## src/rtl/cond_ctrl.sv

```systemverilog
// Condition-flag controller: tracks in-flight flag setters, stalls flag readers and commits ALU flags.
// Optional macro COND_FWD_EN lets a reader take the retiring setter's flags in the same cycle.
module cond_ctrl #(
    parameter int FLAG_W = 4,
    parameter int MAX_INFLIGHT = 3,
    parameter logic [FLAG_W-1:0] RESET_COND = 4'b1110,
    parameter int CW = $clog2(MAX_INFLIGHT + 1)
) (
    input  logic              clk,
    input  logic              rst,
    input  logic              id_valid,
    input  logic              id_set_cond,
    input  logic              id_use_cond,
    input  logic              ex_done,
    input  logic [FLAG_W-1:0] alu_flags,
    input  logic              flush,
    output logic              stall,
    output logic [FLAG_W-1:0] read_cond,
    output logic [FLAG_W-1:0] cond,
    output logic [CW-1:0]     pending,
    output logic              err
);

    typedef enum logic [1:0] {
        IDLE = 2'd0,
        BUSY = 2'd1,
        HOLD = 2'd2
    } state_t;

    localparam logic [CW-1:0] maxCount = CW'(MAX_INFLIGHT);
    localparam logic [CW-1:0] oneCount = CW'(1);

    state_t        state;
    logic          fwdHit;
    logic          readHazard;
    logic          fullHazard;
    logic          setterAccepted;
    logic          retire;
    logic          protoErr;
    logic [CW-1:0] nextPending;

    // IDLE is kept equivalent to an empty counter, so the state doubles as the "nothing in flight" test.
    always_comb begin
        fwdHit = 1'b0;
`ifdef COND_FWD_EN
        fwdHit = (pending == oneCount) && ex_done && !flush;
`endif
        readHazard = id_valid && id_use_cond && (state != IDLE) && !fwdHit;
        fullHazard = id_valid && id_set_cond && (pending == maxCount) && !ex_done;
        stall = !flush && (readHazard || fullHazard);
        read_cond = fwdHit ? alu_flags : cond;
        setterAccepted = id_valid && id_set_cond && !stall && !flush;
        retire = ex_done && (state != IDLE);
        protoErr = ex_done && (state == IDLE);
        nextPending = pending;
        if (flush) begin
            nextPending = '0;
        end else if (setterAccepted && !retire) begin
            nextPending = pending + oneCount;
        end else if (retire && !setterAccepted) begin
            nextPending = pending - oneCount;
        end
    end

    // Flush only squashes younger setters; an ex_done in the same cycle is older and still commits.
    always_ff @(posedge clk or posedge rst) begin
        if (rst) begin
            cond    <= RESET_COND;
            pending <= '0;
            err     <= 1'b0;
            state   <= IDLE;
        end else begin
            pending <= nextPending;
            if (retire) begin
                cond <= alu_flags;
            end
            if (protoErr) begin
                err <= 1'b1;
            end
            if (nextPending == '0) begin
                state <= IDLE;
            end else if (stall) begin
                state <= HOLD;
            end else begin
                state <= BUSY;
            end
        end
    end

endmodule
```

## config.mk

```make
export PLATFORM = ihp-sg13g2
export DESIGN_NAME = cond_ctrl
export DESIGN_NICKNAME = d
export VERILOG_FILES = /design/src/rtl/cond_ctrl.sv
export SDC_FILE = /design/constraint.sdc
export NUM_CORES = 1
export LEC_CHECK = 0
export BUFFER_PORTS_ARGS = -buffer_cell sg13g2_buf_4
export CAP_MARGIN = 5
export CORE_AREA = 20 20 83 86
export CTS_BUF_LIST = sg13g2_buf_16
export DETAILED_ROUTE_END_ITERATION = 12
export DIE_AREA = 0 0 103 106
export GPL_ROUTABILITY_DRIVEN = 0
export MAX_ROUTING_LAYER = Metal4
export SLEW_MARGIN = 10
export SYNTH_ARGS = -nofsm -noshare
export SYNTH_HDL_FRONTEND = slang
export SYNTH_SLANG_ARGS = --single-unit
```

## constraint.sdc

```tcl
create_clock -name clk -period 0.8 [get_ports clk]
set_input_delay 0.12 -clock clk [delete_from_list [all_inputs] [get_ports clk]]
set_output_delay 0.12 -clock clk [all_outputs]
set_load 0.05 [all_outputs]
```

* Word level (Yosys, flattened, before mapping)
Index checks and enable logic that the tools add are counted.
** Storage, ports and cells
- Bits in registers :: 9
- Output and inout bits :: 12
- Logic and storage cells :: 33
** Operators by class
- $add $sub $neg :: 2
- Eq/ne operators :: 1
- Mux-type cells :: 5
- Reductions and logical operators :: 21
** Operators by type and width (count)
- $logic_and 1x1->1 :: 12
- $mux 2 :: 5
- $logic_not 1->1 :: 5
- $logic_not 2->1 :: 2
- $add 2x1->2 const B :: 1
- $eq 2x2->1 const B :: 1
- $reduce_bool 2->1 :: 1
- $sub 2x1->2 const B :: 1
- $logic_or 1x1->1 :: 1

* Longest topological paths before layout
Gate-level depths: netlist of the first run.
- Depth after elaboration :: 15
- Gate-level depth with buffers :: 5

* Worst setup path before layout of the first run
OpenSTA, ideal clock, no wires.
- Kind :: reg-to-reg
- Start point :: register pending[0]
- End point :: register state[0]
- Arrival :: 0.911 ns
- Data required time :: 0.667 ns
- Slack :: -0.243 ns
- Cell stages (with the launch flop) :: 5
- Period minus slack after synthesis :: 1.043 ns
- Cells stage by stage :: dfrbpq_1 -> nand4_1 -> a21o_1 -> inv_1 -> nor4_2
** Between the ends
- Longest elaborated chain between the ends :: 15
- Elaborated cells on any way between the ends :: 19
- Classes of those cells :: add/sub: 2; eq/ne: 1; mux: 5; reduce/logical: 11
** Ends and longest elaborated chain
- from (decl) :: RTL line 20 : output logic [CW-1:0] pending,
- from (signal assigned) :: RTL line 73 : pending <= nextPending;
- $eq 2x2->1 * :: RTL line 49 : fullHazard = id_valid && id_set_cond && (pending == maxCount) && !ex_done;
- $logic_and 1x1->1 * (2 in a row) :: RTL line 49
- $logic_or 1x1->1 * :: RTL line 50 : stall = !flush && (readHazard || fullHazard);
- $logic_and 1x1->1 * :: RTL line 50
- via stall :: RTL line 17 : output logic stall,
- $logic_not 1->1 :: RTL line 52 : setterAccepted = id_valid && id_set_cond && !stall && !flush;
- $logic_and 1x1->1 (2 in a row) :: RTL line 52
- $logic_not 1->1 :: RTL line 60 : end else if (retire && !setterAccepted) begin
- $logic_and 1x1->1 :: RTL line 60
- $mux 2 :: RTL line 60
- $mux 2 :: RTL line 58 : end else if (setterAccepted && !retire) begin
- $mux 2 :: RTL line 56 : if (flush) begin
- $logic_not 2->1 :: RTL line 80 : if (nextPending == '0) begin
- $mux 2 * :: RTL line 80
- to (signal assigned) :: RTL line 81 : state <= IDLE;
- to (signal assigned) :: RTL line 83 : state <= HOLD;
- to (signal assigned) :: RTL line 85 : state <= BUSY;
- to (decl) :: RTL line 33 : state_t state;
Mark *: on every way through the listed nets, which the timed path passes. The rest lies on a longest branch.
A chain may end at the register's enable or synchronous reset.

* Final worst setup path of the first run
- Start point :: register state[1]
- End point :: output stall
** Between the ends
- Longest elaborated chain between the ends :: 4
** Ends and longest elaborated chain
- from (signal assigned) :: RTL line 71 : state <= IDLE;
- from (signal assigned) :: RTL line 81
- from (signal assigned) :: RTL line 83
- $reduce_bool 2->1 :: RTL line 48 : readHazard = id_valid && id_use_cond && (state != IDLE) && !fwdHit;
- $logic_and 1x1->1 :: RTL line 48
- $logic_or 1x1->1 :: RTL line 50
- $logic_and 1x1->1 :: RTL line 50
- to (decl) :: RTL line 17
No other way between the ends.

==> flow_metrics.py, run 1 <==
metrics = {
    "detailed_routing": {
        "wl_metal4_um": 50,
        "via_per_inst": 5.51,
        "wl_metal2_um": 1170,
        "drc": 0,
        "dr_wl_metal3_um": 1330,
        "wl_per_cell_um": 22.8,
        "drtIter0Drc": 80,
        "antenna_left": 0,
        "highest_layer": "Metal4",
        "drt-pass1-iter-count": 4,
        "num_vias": 617,
        "totalWireLength_um": 2550,
    },
    "synthesis": {
        "syn-cell-area_mm2": 0.00104,
        "syn_nets": 80,
        "synth_top_area_share_pct": 42.6,
        "synth_area_leader_cell": "dfrbpq_1",
        "synth-seq-cells": 9,
        "yosysWarnings": 1,
        "ys_seq_area_share_pct": 42.6,
        "synth_cell_types": 25,
        "synth_flop_cell": "dfrbpq_1",
        "post-synth-top-count-cell": "o21ai_1",
        "synthCells": 69,
        "synthTopCellsByArea": "dfrbpq_1, o21ai_1, a21o_1, inv_1, nand4_1",
        "netlist_top_cells_count": "o21ai_1, dfrbpq_1, inv_1",
        "avgSynthCellArea_um2": 15.0,
    },
    "placed_design": {
        "place_inst": 99,
        "port_buffers": 22,
        "dp_slack_ns": -0.132,
        "dp_hpwl_um": 1960,
        "post_dp_cell_area_mm2": 0.00143,
    },
    "grt": {
        "antenna_found_initial": 0,
        "grt_pass1_wl_um": 3840,
        "grt_max_degree": 9,
        "overflow": 0,
        "grt_pass1_vias": 620,
        "grt_usage_pct": 4.57,
    },
    "clock_network": {
        "clock_latency_ns": 0.12,
        "clk_root_buffer_cell": "buf_16",
        "cts_tree": "built",
        "path_clk_slew_ns": 0.02,
        "h-tree-depth": 1,
        "cts.path.max_buffers": 2,
        "holdBufCountCts": 0,
        "cts_sinks": 9,
        "cts_made_buffers": 3,
    },
    "floorplan": {
        "rows": 16,
        "start_util_pct": 27.5,
        "io_pins": 23,
        "dieHeight_um": 106,
        "nWellTaps": 0,
        "die_w_um": 103,
        "coreArea_mm2": 0.00377,
        "die_area_mm2": 0.0109,
    },
    "critical_path": {
        "path_class": "reg -> out",
        "r2r_slack_ns": -0.05,
        "critPathRequiredTime_ns": 0.68,
        "crit_fanout": 4,
        "worstPathArrival_ns": 0.74,
        "cp-start-kind": "flop",
        "endpoint_kind": "output port",
    },
    "timing": {
        "min_period_over_period_pct": 107,
        "max_freq_mhz": 1160,
        "fin_worst_skew_ns": 0.000490,
        "drv_fanout": 0,
        "hold_viol": 0,
        "rsz0062_at_grt": "yes",
        "relSlewSlack_pct": 92.2,
        "worst_slew_pin_slew_ns": 0.196,
        "fin_ws_ns": -0.0585,
        "setup_violations": 6,
        "maxSlewViolCount": 0,
        "min_period_ns": 0.859,
    },
    "run_status": {
        "violations": "negative setup slack",
        "status": "finished with violations",
    },
    "cells_and_area": {
        "n_antenna_cell": 0,
        "nNetsFinal": 124,
        "fin_area_mm2": 0.00171,
        "syn2layout_area_growth_pct": 65.0,
        "layout-drive-gt1-share_pct": 38.4,
        "fin_cells": 112,
    },
    "power_and_ir_drop": {
        "power_density_mw_per_mm2": 1310,
        "p_leak_uw": 0.143,
        "vdd_drop_max_mv": 4.44,
    },
    "flow_run": {
        "maxCapViolations": 0,
    },
    "worst_hold_path": {
        "hp-class": "in -> reg",
    },
}
-- power by group --
part	internal, uW	total [uW]	switching, uW
combinational	292	758	466
clock	549	705	156
sequential	737	776	38.4
total	1580	2240	661
-- cell type report --
class / count / area, um^2
timing repair buffer: 44 / 537
multi-input combinational: 47 / 528
clock buffer: 3 / 136
clock inverter: 1 / 5.44
fill: 231 / 2060
sequential: 9 / 448
inverter: 8 / 54.4
-- registers in the layout (all words and copies together), names as in the netlist --
register / cells
state: 2
pending: 2
err: 1
cond: 4
-- final timing paths --
kind | startpoint | to | depth (start not counted)
worst max-delay path | state[1] | stall | 4
worst max register to register | state[0] | cond[0] | 3
max in group asynchronous | rst | state[0] | 3
worst min-delay path | alu_flags[2] | cond[2] | 2
worst min register to register | cond[2] | cond[2] | 2
min in group asynchronous | rst | cond[2] | 2
-- cells in the final DEF, fill, tap and decap left out, types with 2 or more instances in the layout --
cell      Yosys  layout
inv_4         0       2
nor3_2        1       2
a21oi_1       2       2
nand2_1       4       3
dfrbpq_2      0       4
buf_1         4      16
buf_4         0      24
o21ai_1      10      10
nand4_1       4       4
a21o_1        4       4
nor2_1        5       4
nor2b_1       2       2
nand2b_1      2       2
buf_2         1       3
inv_1         8       7
buf_16        0       4
dfrbpq_1      9       5
-- worst max-delay path: stages (launching register included) --
cell,delay (ns)
dfrbpq_2,0.19
o21ai_1,0.13
a21o_1,0.17
inv_4,0.05
buf_16,0.08
-- metal layers --
metal | up-vias | track usage, %
Metal1 | 331 | -
Metal2 | 274 | 7.54
Metal3 | 12 | 5.73
Metal4 | 0 | 0
Metal5 | - | -
-- timing repair --
item	CTS	global route
setup buffers	6	3
resized for setup	7	5
setup endpoints to repair	8	9
pin swaps	3	8
-- logic make-up (layout without fill, tap and decap cells) --
family                 after synthesis  count (layout)  share of synthesized area, %
XOR/XNOR                             1               1                          1.40
flip-flops                           9               9                          42.6
AO/OA/AOI/OAI                       18              18                          18.2
AND/OR/NAND/NOR                     26              26                          24.5
buffers and inverters               13              56                          7.88
multiplexers                         2               2                          5.43
-- per-stage QoR --
stage,power [uW],TNS (ns),util (%),hold slack [ns]
2_1_floorplan,1230,0,-,0.176
3_3_place_gp,1490,-0.361,37.8,0.274
3_5_place_dp,1500,-0.564,37.8,0.276
4_1_cts,2240,-0.150,43.9,0.151
5_1_grt,2310,-0.545,45.3,0.157
6_report,2240,-0.180,45.3,0.154
(Power assumes the default switching activity.)
==> run 2, diff against run 1 <==
--- a/config.mk
+++ b/config.mk
@@ -5,6 +5,7 @@
 export SDC_FILE = /design/constraint.sdc
 export NUM_CORES = 1
 export LEC_CHECK = 0
+export ABC_AREA = 1
 export BUFFER_PORTS_ARGS = -buffer_cell sg13g2_buf_4
 export CAP_MARGIN = 5
 export CORE_AREA = 20 20 83 86
==> run 2 against run 1 <==
Compared with the run above:
- the flow still finishes with violations (negative setup slack)
- clock-buffer cell count did not move
- hold slack improved by 0.0071 ns
- area after synthesis fell by 16%
- synthesized cell count fell by 12%
- die area did not move
- final area fell by 16%
- maximum frequency fell by 13%
- combinational power rose by 31%
- clock skew rose by 0.00053 ns
- sequential share of layout area rose by 4.7 points
- first-iteration DRC count fell by 70%
- register-to-register slack got worse by 0.14 ns
- critical path type is now reg -> reg
- critical endpoint is now pending[1]
- largest power group is now combinational logic
==> flow_metrics.py, run 2 <==
metrics = {
    "worst_hold_path": {
        "hold_start": "alu_flags[3]",
        "hold_path_end": "cond[3]",
        "holdPathStages": 2,
        "hp-class": "in -> reg",
    },
    "synthesis": {
        "syn_nets": 72,
        "post-synth-top-count-cell": "inv_1",
        "synth_cell_types": 16,
        "synth_area_leader_cell": "dfrbpq_1",
        "ys_seq_area_share_pct": 50.8,
        "synthCells": 61,
        "netlist_top_cells_count": "inv_1, nand2_1, dfrbpq_1",
        "synthTopCellsByArea": "dfrbpq_1, inv_1, nand2_1, nand3_1, nand2_2",
        "synth-seq-cells": 9,
        "yosysWarnings": 1,
        "avgSynthCellArea_um2": 14.2,
        "synth_flop_cell": "dfrbpq_1",
        "synth_top_area_share_pct": 50.8,
        "syn-cell-area_um2": 867,
    },
    "placed_design": {
        "dp_slack_ns": -0.199,
        "dp_hpwl_um": 1600,
        "port_buffers": 22,
    },
    "floorplan": {
        "die_area_mm2": 0.0109,
        "start_util_pct": 23.0,
        "dieHeight_um": 106,
        "coreArea_mm2": 0.00377,
        "rows": 16,
        "die_w_um": 103,
        "io_pins": 23,
        "nWellTaps": 0,
    },
    "timing": {
        "relSlewSlack_pct": 94.4,
        "worst_slew_pin_slew_ns": 0.141,
        "maxSlewViolCount": 0,
        "fin_ws_ns": -0.187,
        "max_freq_mhz": 1010,
        "fin_worst_skew_ns": 0.00102,
        "setup_tns_ns": -0.657,
        "setup_violations": 5,
        "min_period_ns": 0.987,
        "rsz0062_at_grt": "yes",
        "hold_viol": 0,
        "holdWs_ns": 0.162,
        "drv_fanout": 0,
        "min_period_over_period_pct": 123,
    },
    "cells_and_area": {
        "n_antenna_cell": 0,
        "final_core_util_pct": 38.1,
        "largest_reg_flops": 4,
        "layout-drive-gt1-share_pct": 48.4,
        "nNetsFinal": 107,
        "largest_register": "cond",
        "reg_top3": "cond (4), pending (2), state (2)",
        "final_common_cell": "buf_4",
        "syn2layout_area_growth_pct": 65.7,
        "layout_common_cells": "buf_4, inv_1, buf_1, nand2_1, dfrbpq_1",
    },
    "clock_network": {
        "clk_root_buffer_cell": "buf_16",
        "holdBufCountCts": 0,
        "cts_tree": "built",
        "clock_latency_ns": 0.12,
        "h-tree-depth": 1,
        "cts.path.max_buffers": 2,
        "cts_sinks": 9,
        "cts_made_buffers": 3,
        "path_clk_slew_ns": 0.02,
    },
    "detailed_routing": {
        "drc": 0,
        "totalWireLength_um": 1840,
        "via_per_inst": 4.71,
        "num_vias": 447,
        "drtIter0Drc": 24,
        "drt-pass1-iter-count": 2,
        "antenna_left": 0,
        "wl_per_cell_um": 19.4,
    },
    "critical_path": {
        "path_buf_inv": 2,
        "r2r_cells": 8,
        "r2r_start": "state[0]",
        "cp-start-kind": "flop",
        "cp_slowest_stage_delay_ns": 0.17,
        "crit_chain": "nor2_2, nor2_2, a21oi_2, nand4_1, nand3_1, nand3_1, buf_1, inv_1",
        "r2r_slack_ns": -0.19,
        "rr_endpoint": "pending[1]",
        "critical-path-top-delay-family": "simple AND/OR/NAND/NOR gates",
        "path_class": "reg -> reg",
        "critPathRequiredTime_ns": 0.81,
        "endpoint_kind": "flop",
        "worstPathArrival_ns": 0.99,
        "crit_fanout": 3,
        "cpMaxStageDelayCell": "dfrbpq_1",
    },
    "grt": {
        "grt_max_degree": 9,
        "antenna_found_initial": 0,
        "grt_pass1_vias": 458,
        "grt_pass1_wl_um": 2830,
        "overflow": 0,
        "grt_usage_pct": 3.42,
    },
    "run_status": {
        "violations": "negative setup slack",
        "status": "finished with violations",
    },
    "power_and_ir_drop": {
        "vdd_drop_max_mv": 18.2,
        "p_leak_uw": 0.158,
        "power_density_mw_per_mm2": 1770,
    },
    "flow_run": {
        "maxCapViolations": 0,
    },
}
[run 2: where the power goes]
group	switching, uW	internal (uW)	total (uW)
Sequential	49.1	814	863
Clock	147	548	695
Combinational	609	383	992
[run 2: worst reg2reg max path: cells and delay by family, from the launching register on]
| family | cells | stage delay (ns) |
|---|---|---|
| compound gates | 1 | 0.07 |
| flops | 1 | 0.17 |
| simple gates | 5 | 0.51 |
| buf+inv | 2 | 0.14 |
[run 2: logic make-up (layout without fill, tap and decap cells)]
logic type / count (synthesis) / after routing / synth area share, %
buffers and inverters: 19 / 53 / 13.0
AOI/OAI and AO/OA: 7 / 7 / 7.74
DFF: 9 / 9 / 50.8
and+or+nand+nor: 24 / 24 / 24.5
xor gates and xnor gates: 1 / 1 / 1.67
muxes: 1 / 1 / 2.30
[run 2: worst max path at each step]
stage | from | to | slack (ns) | cells past startpoint
finish | state[0] | pending[1] | -0.19 | 8
detailed placement | state[1] | state[0] | -0.20 | 9
floorplan | pending[0] | state[0] | -0.11 | 8
global placement | state[0] | state[1] | -0.15 | 9
CTS | state[1] | pending[1] | -0.18 | 10
global route | state[0] | pending[1] | -0.26 | 10
[run 2: per-layer routing]
| metal | track usage, % | share of wire [%] | wire [um] |
|---|---|---|---|
| Metal3 | 3.75 | 43 | 797 |
| Metal5 | - | 0 | 0 |
| Metal4 | 0 | 0.38 | 7 |
| Metal2 | 6.39 | 56 | 1040 |
[run 2: cell type report]
class / count / area, um^2
Clock buffer: 3 / 136
Clock inverter: 1 / 5.44
Fill cell: 240 / 2340
Inverter: 15 / 87.1
Multi-Input combinational cell: 33 / 337
Sequential cell: 9 / 445
Timing Repair Buffer: 34 / 426
[run 2: repair_timing]
item	in CTS	in global routing
pin swaps	8	4
setup endpoints to repair	6	6
gates resized for setup	5	2
setup buffers	3	1
endpoints found under the hold margin	0	0
[run 2: stage by stage]
stage | cells | total power, uW | instance area, um^2
after floorplan | 61 | 1480 | 889
after global placement | 88 | 1810 | 1250
after detailed placement | 88 | 1830 | 1250
after CTS | 95 | 2560 | 1430
after global routing | 95 | 2650 | 1440
final | 95 | 2550 | 1440
==> run 3, diff against run 2 <==
--- a/config.mk
+++ b/config.mk
@@ -6,7 +6,7 @@
 export NUM_CORES = 1
 export LEC_CHECK = 0
 export ABC_AREA = 1
-export BUFFER_PORTS_ARGS = -buffer_cell sg13g2_buf_4
+export BUFFER_PORTS_ARGS = -buffer_cell sg13g2_buf_2
 export CAP_MARGIN = 5
 export CORE_AREA = 20 20 83 86
 export CTS_BUF_LIST = sg13g2_buf_16
@@ -14,6 +14,7 @@
 export DIE_AREA = 0 0 103 106
 export GPL_ROUTABILITY_DRIVEN = 0
 export MAX_ROUTING_LAYER = Metal4
+export PLACE_DENSITY_LB_ADDON = 0.1
 export SLEW_MARGIN = 10
 export SYNTH_ARGS = -nofsm -noshare
 export SYNTH_HDL_FRONTEND = slang
==> run 3 against run 2 <==
Compared with the run above:
- final area fell by 4.5%
- critical path type unchanged
- the flow still finishes with violations (negative setup slack)
- hold slack lost 0.017 ns
- power down 3.4%
- combinational power decreased by 7.9%
- highest routed layer is now Metal3
- register-to-register slack is essentially flat
==> flow_metrics.py, run 3 (synthesis gave the netlist of run 2 again) <==
metrics = {
    "run_status": {
        "violations": "negative setup slack",
        "status": "finished with violations",
    },
    "timing": {
        "max_freq_mhz": 1010,
        "min_period_over_period_pct": 124,
        "relSlewSlack_pct": 95.1,
        "fin_worst_skew_ns": 0.0000970,
        "hold_viol": 0,
        "maxSlewViolCount": 0,
        "min_period_ns": 0.995,
        "drv_fanout": 0,
        "worst_slew_pin_slew_ns": 0.123,
        "setup_tns_ns": -0.787,
        "fin_ws_ns": -0.195,
        "setup_violations": 5,
        "rsz0062_at_grt": "yes",
    },
    "clock_network": {
        "clock_latency_ns": 0.12,
        "h-tree-depth": 1,
        "path_clk_slew_ns": 0.02,
        "clk_root_buffer_cell": "buf_16",
        "cts_tree": "built",
        "cts_made_buffers": 3,
        "cts.path.max_buffers": 2,
        "holdBufCountCts": 0,
        "cts_sinks": 9,
    },
    "placed_design": {
        "port_buffers": 22,
        "place_inst": 90,
        "dp_hpwl_um": 1540,
        "post_dp_cell_area_mm2": 0.00114,
    },
    "grt": {
        "overflow": 0,
        "grt_pass1_vias": 509,
        "grt_pass1_wl_um": 2960,
        "antenna_found_initial": 0,
        "grt_usage_pct": 3.72,
        "grt_max_degree": 8,
    },
    "critical_path": {
        "cp-start-kind": "flop",
        "r2r_start": "state[1]",
        "path_class": "reg -> reg",
        "critPathRequiredTime_ns": 0.80,
        "crit_start": "state[1]",
        "worstPathArrival_ns": 0.99,
        "crit_fanout": 3,
        "endpoint_kind": "flop",
    },
    "cells_and_area": {
        "nNetsFinal": 111,
        "final_core_util_pct": 36.3,
        "reg_top3": "cond (4), pending (2), state (2)",
        "fin_area_mm2": 0.00137,
        "largest_register": "cond",
        "n_antenna_cell": 0,
        "layout-drive-gt1-share_pct": 48.5,
        "final_common_cell": "buf_2",
        "fin_cells": 99,
        "layout_common_cells": "buf_2, inv_1, buf_1, nand2_1, dfrbpq_1",
        "syn2layout_area_growth_pct": 58.2,
        "largest_reg_flops": 4,
    },
    "power_and_ir_drop": {
        "seqPwrFrac_pct": 34.8,
        "swShare_pct": 32.1,
        "comb_power_share_pct": 37.1,
        "p_int_uw": 1670,
        "p_leak_uw": 0.158,
        "vdd_drop_max_mv": 5.99,
        "power_density_mw_per_mm2": 1800,
        "p_sw_uw": 790,
        "clkPwrFrac_pct": 28.1,
        "finalPower_uw": 2460,
    },
    "detailed_routing": {
        "dr_wl_metal3_um": 835,
        "drt-pass1-iter-count": 4,
        "wl_per_cell_um": 18.5,
        "totalWireLength_um": 1830,
        "drtIter0Drc": 11,
        "wl_metal4_um": 0,
        "via_per_inst": 4.48,
        "num_vias": 444,
        "wl_metal2_um": 991,
        "antenna_left": 0,
        "drc": 0,
    },
    "floorplan": {
        "start_util_pct": 23.0,
        "coreArea_mm2": 0.00377,
        "io_pins": 23,
        "rows": 16,
        "die_w_um": 103,
        "dieHeight_um": 106,
        "die_area_mm2": 0.0109,
        "nWellTaps": 0,
    },
    "flow_run": {
        "maxCapViolations": 0,
    },
    "worst_hold_path": {
        "hold_start": "alu_flags[2]",
        "hp-class": "in -> reg",
    },
}
[run 3: changes by cell type in the layout (fill, tap and decap cells not counted), sizes merged]
cell / previous run / this run
buf: 37 / 41
[run 3: critical path, stage by stage, from the launching register on]
cell and delay, ns:
dfrbpq_1 0.17, nor2_2 0.09, nor2_2 0.06, a21oi_2 0.07, nand4_1 0.13, nand3_1 0.07
nand3_1 0.13, buf_1 0.11, a21oi_2 0.06
[run 3: layout make-up]
| type | count | area, um^2 |
|---|---|---|
| clock buffers | 3 | 136 |
| clock inverters | 1 | 5.44 |
| fillers | 255 | 2400 |
| inverters | 15 | 87.1 |
| multi-input cells | 33 | 348 |
| flip-flops and latches | 9 | 445 |
| repair buffers | 38 | 350 |
[run 3: power by group through the flow]
stage	clock (uW)	combinational (uW)	sequential, uW
finish	691	914	857
global route	723	999	871
CTS	702	881	859
detailed placement	0	859	862
global placement	0	861	861
floorplan	0	530	949
[run 3: worst paths after layout]
path / to / slack [ns] / cells after the start
setup reg to reg: state[1] / -0.19 / 8
setup / recovery: state[1] / -0.19 / 8
hold / removal: cond[2] / 0.14 / 2
min in group asynchronous: cond[1] / 0.29 / 2
hold reg to reg: err / 0.28 / 1
max in group asynchronous: err / 0.35 / 3
[run 3: what timing repair did]
action	CTS	global route
setup endpoints to repair	6	9
setup buffers	3	3
gates resized for setup	4	7
hold endpoints to repair	0	0
pin swaps	2	8
[run 3: layer usage]
metal	vias to the layer above	share of wire, %	GRT usage (%)
Metal4	0	0	0
Metal1	265	-	-
Metal5	-	0	-
Metal3	0	46	4.84
Metal2	179	54	5.89
[run 3: per-stage QoR]
stage,hold WS (ns),setup WS (ns)
3_5_place_dp,0.267,-0.180
2_1_floorplan,0.201,-0.113
5_1_grt,0.149,-0.329
3_3_place_gp,0.265,-0.183
4_1_cts,0.139,-0.155
6_report,0.145,-0.195
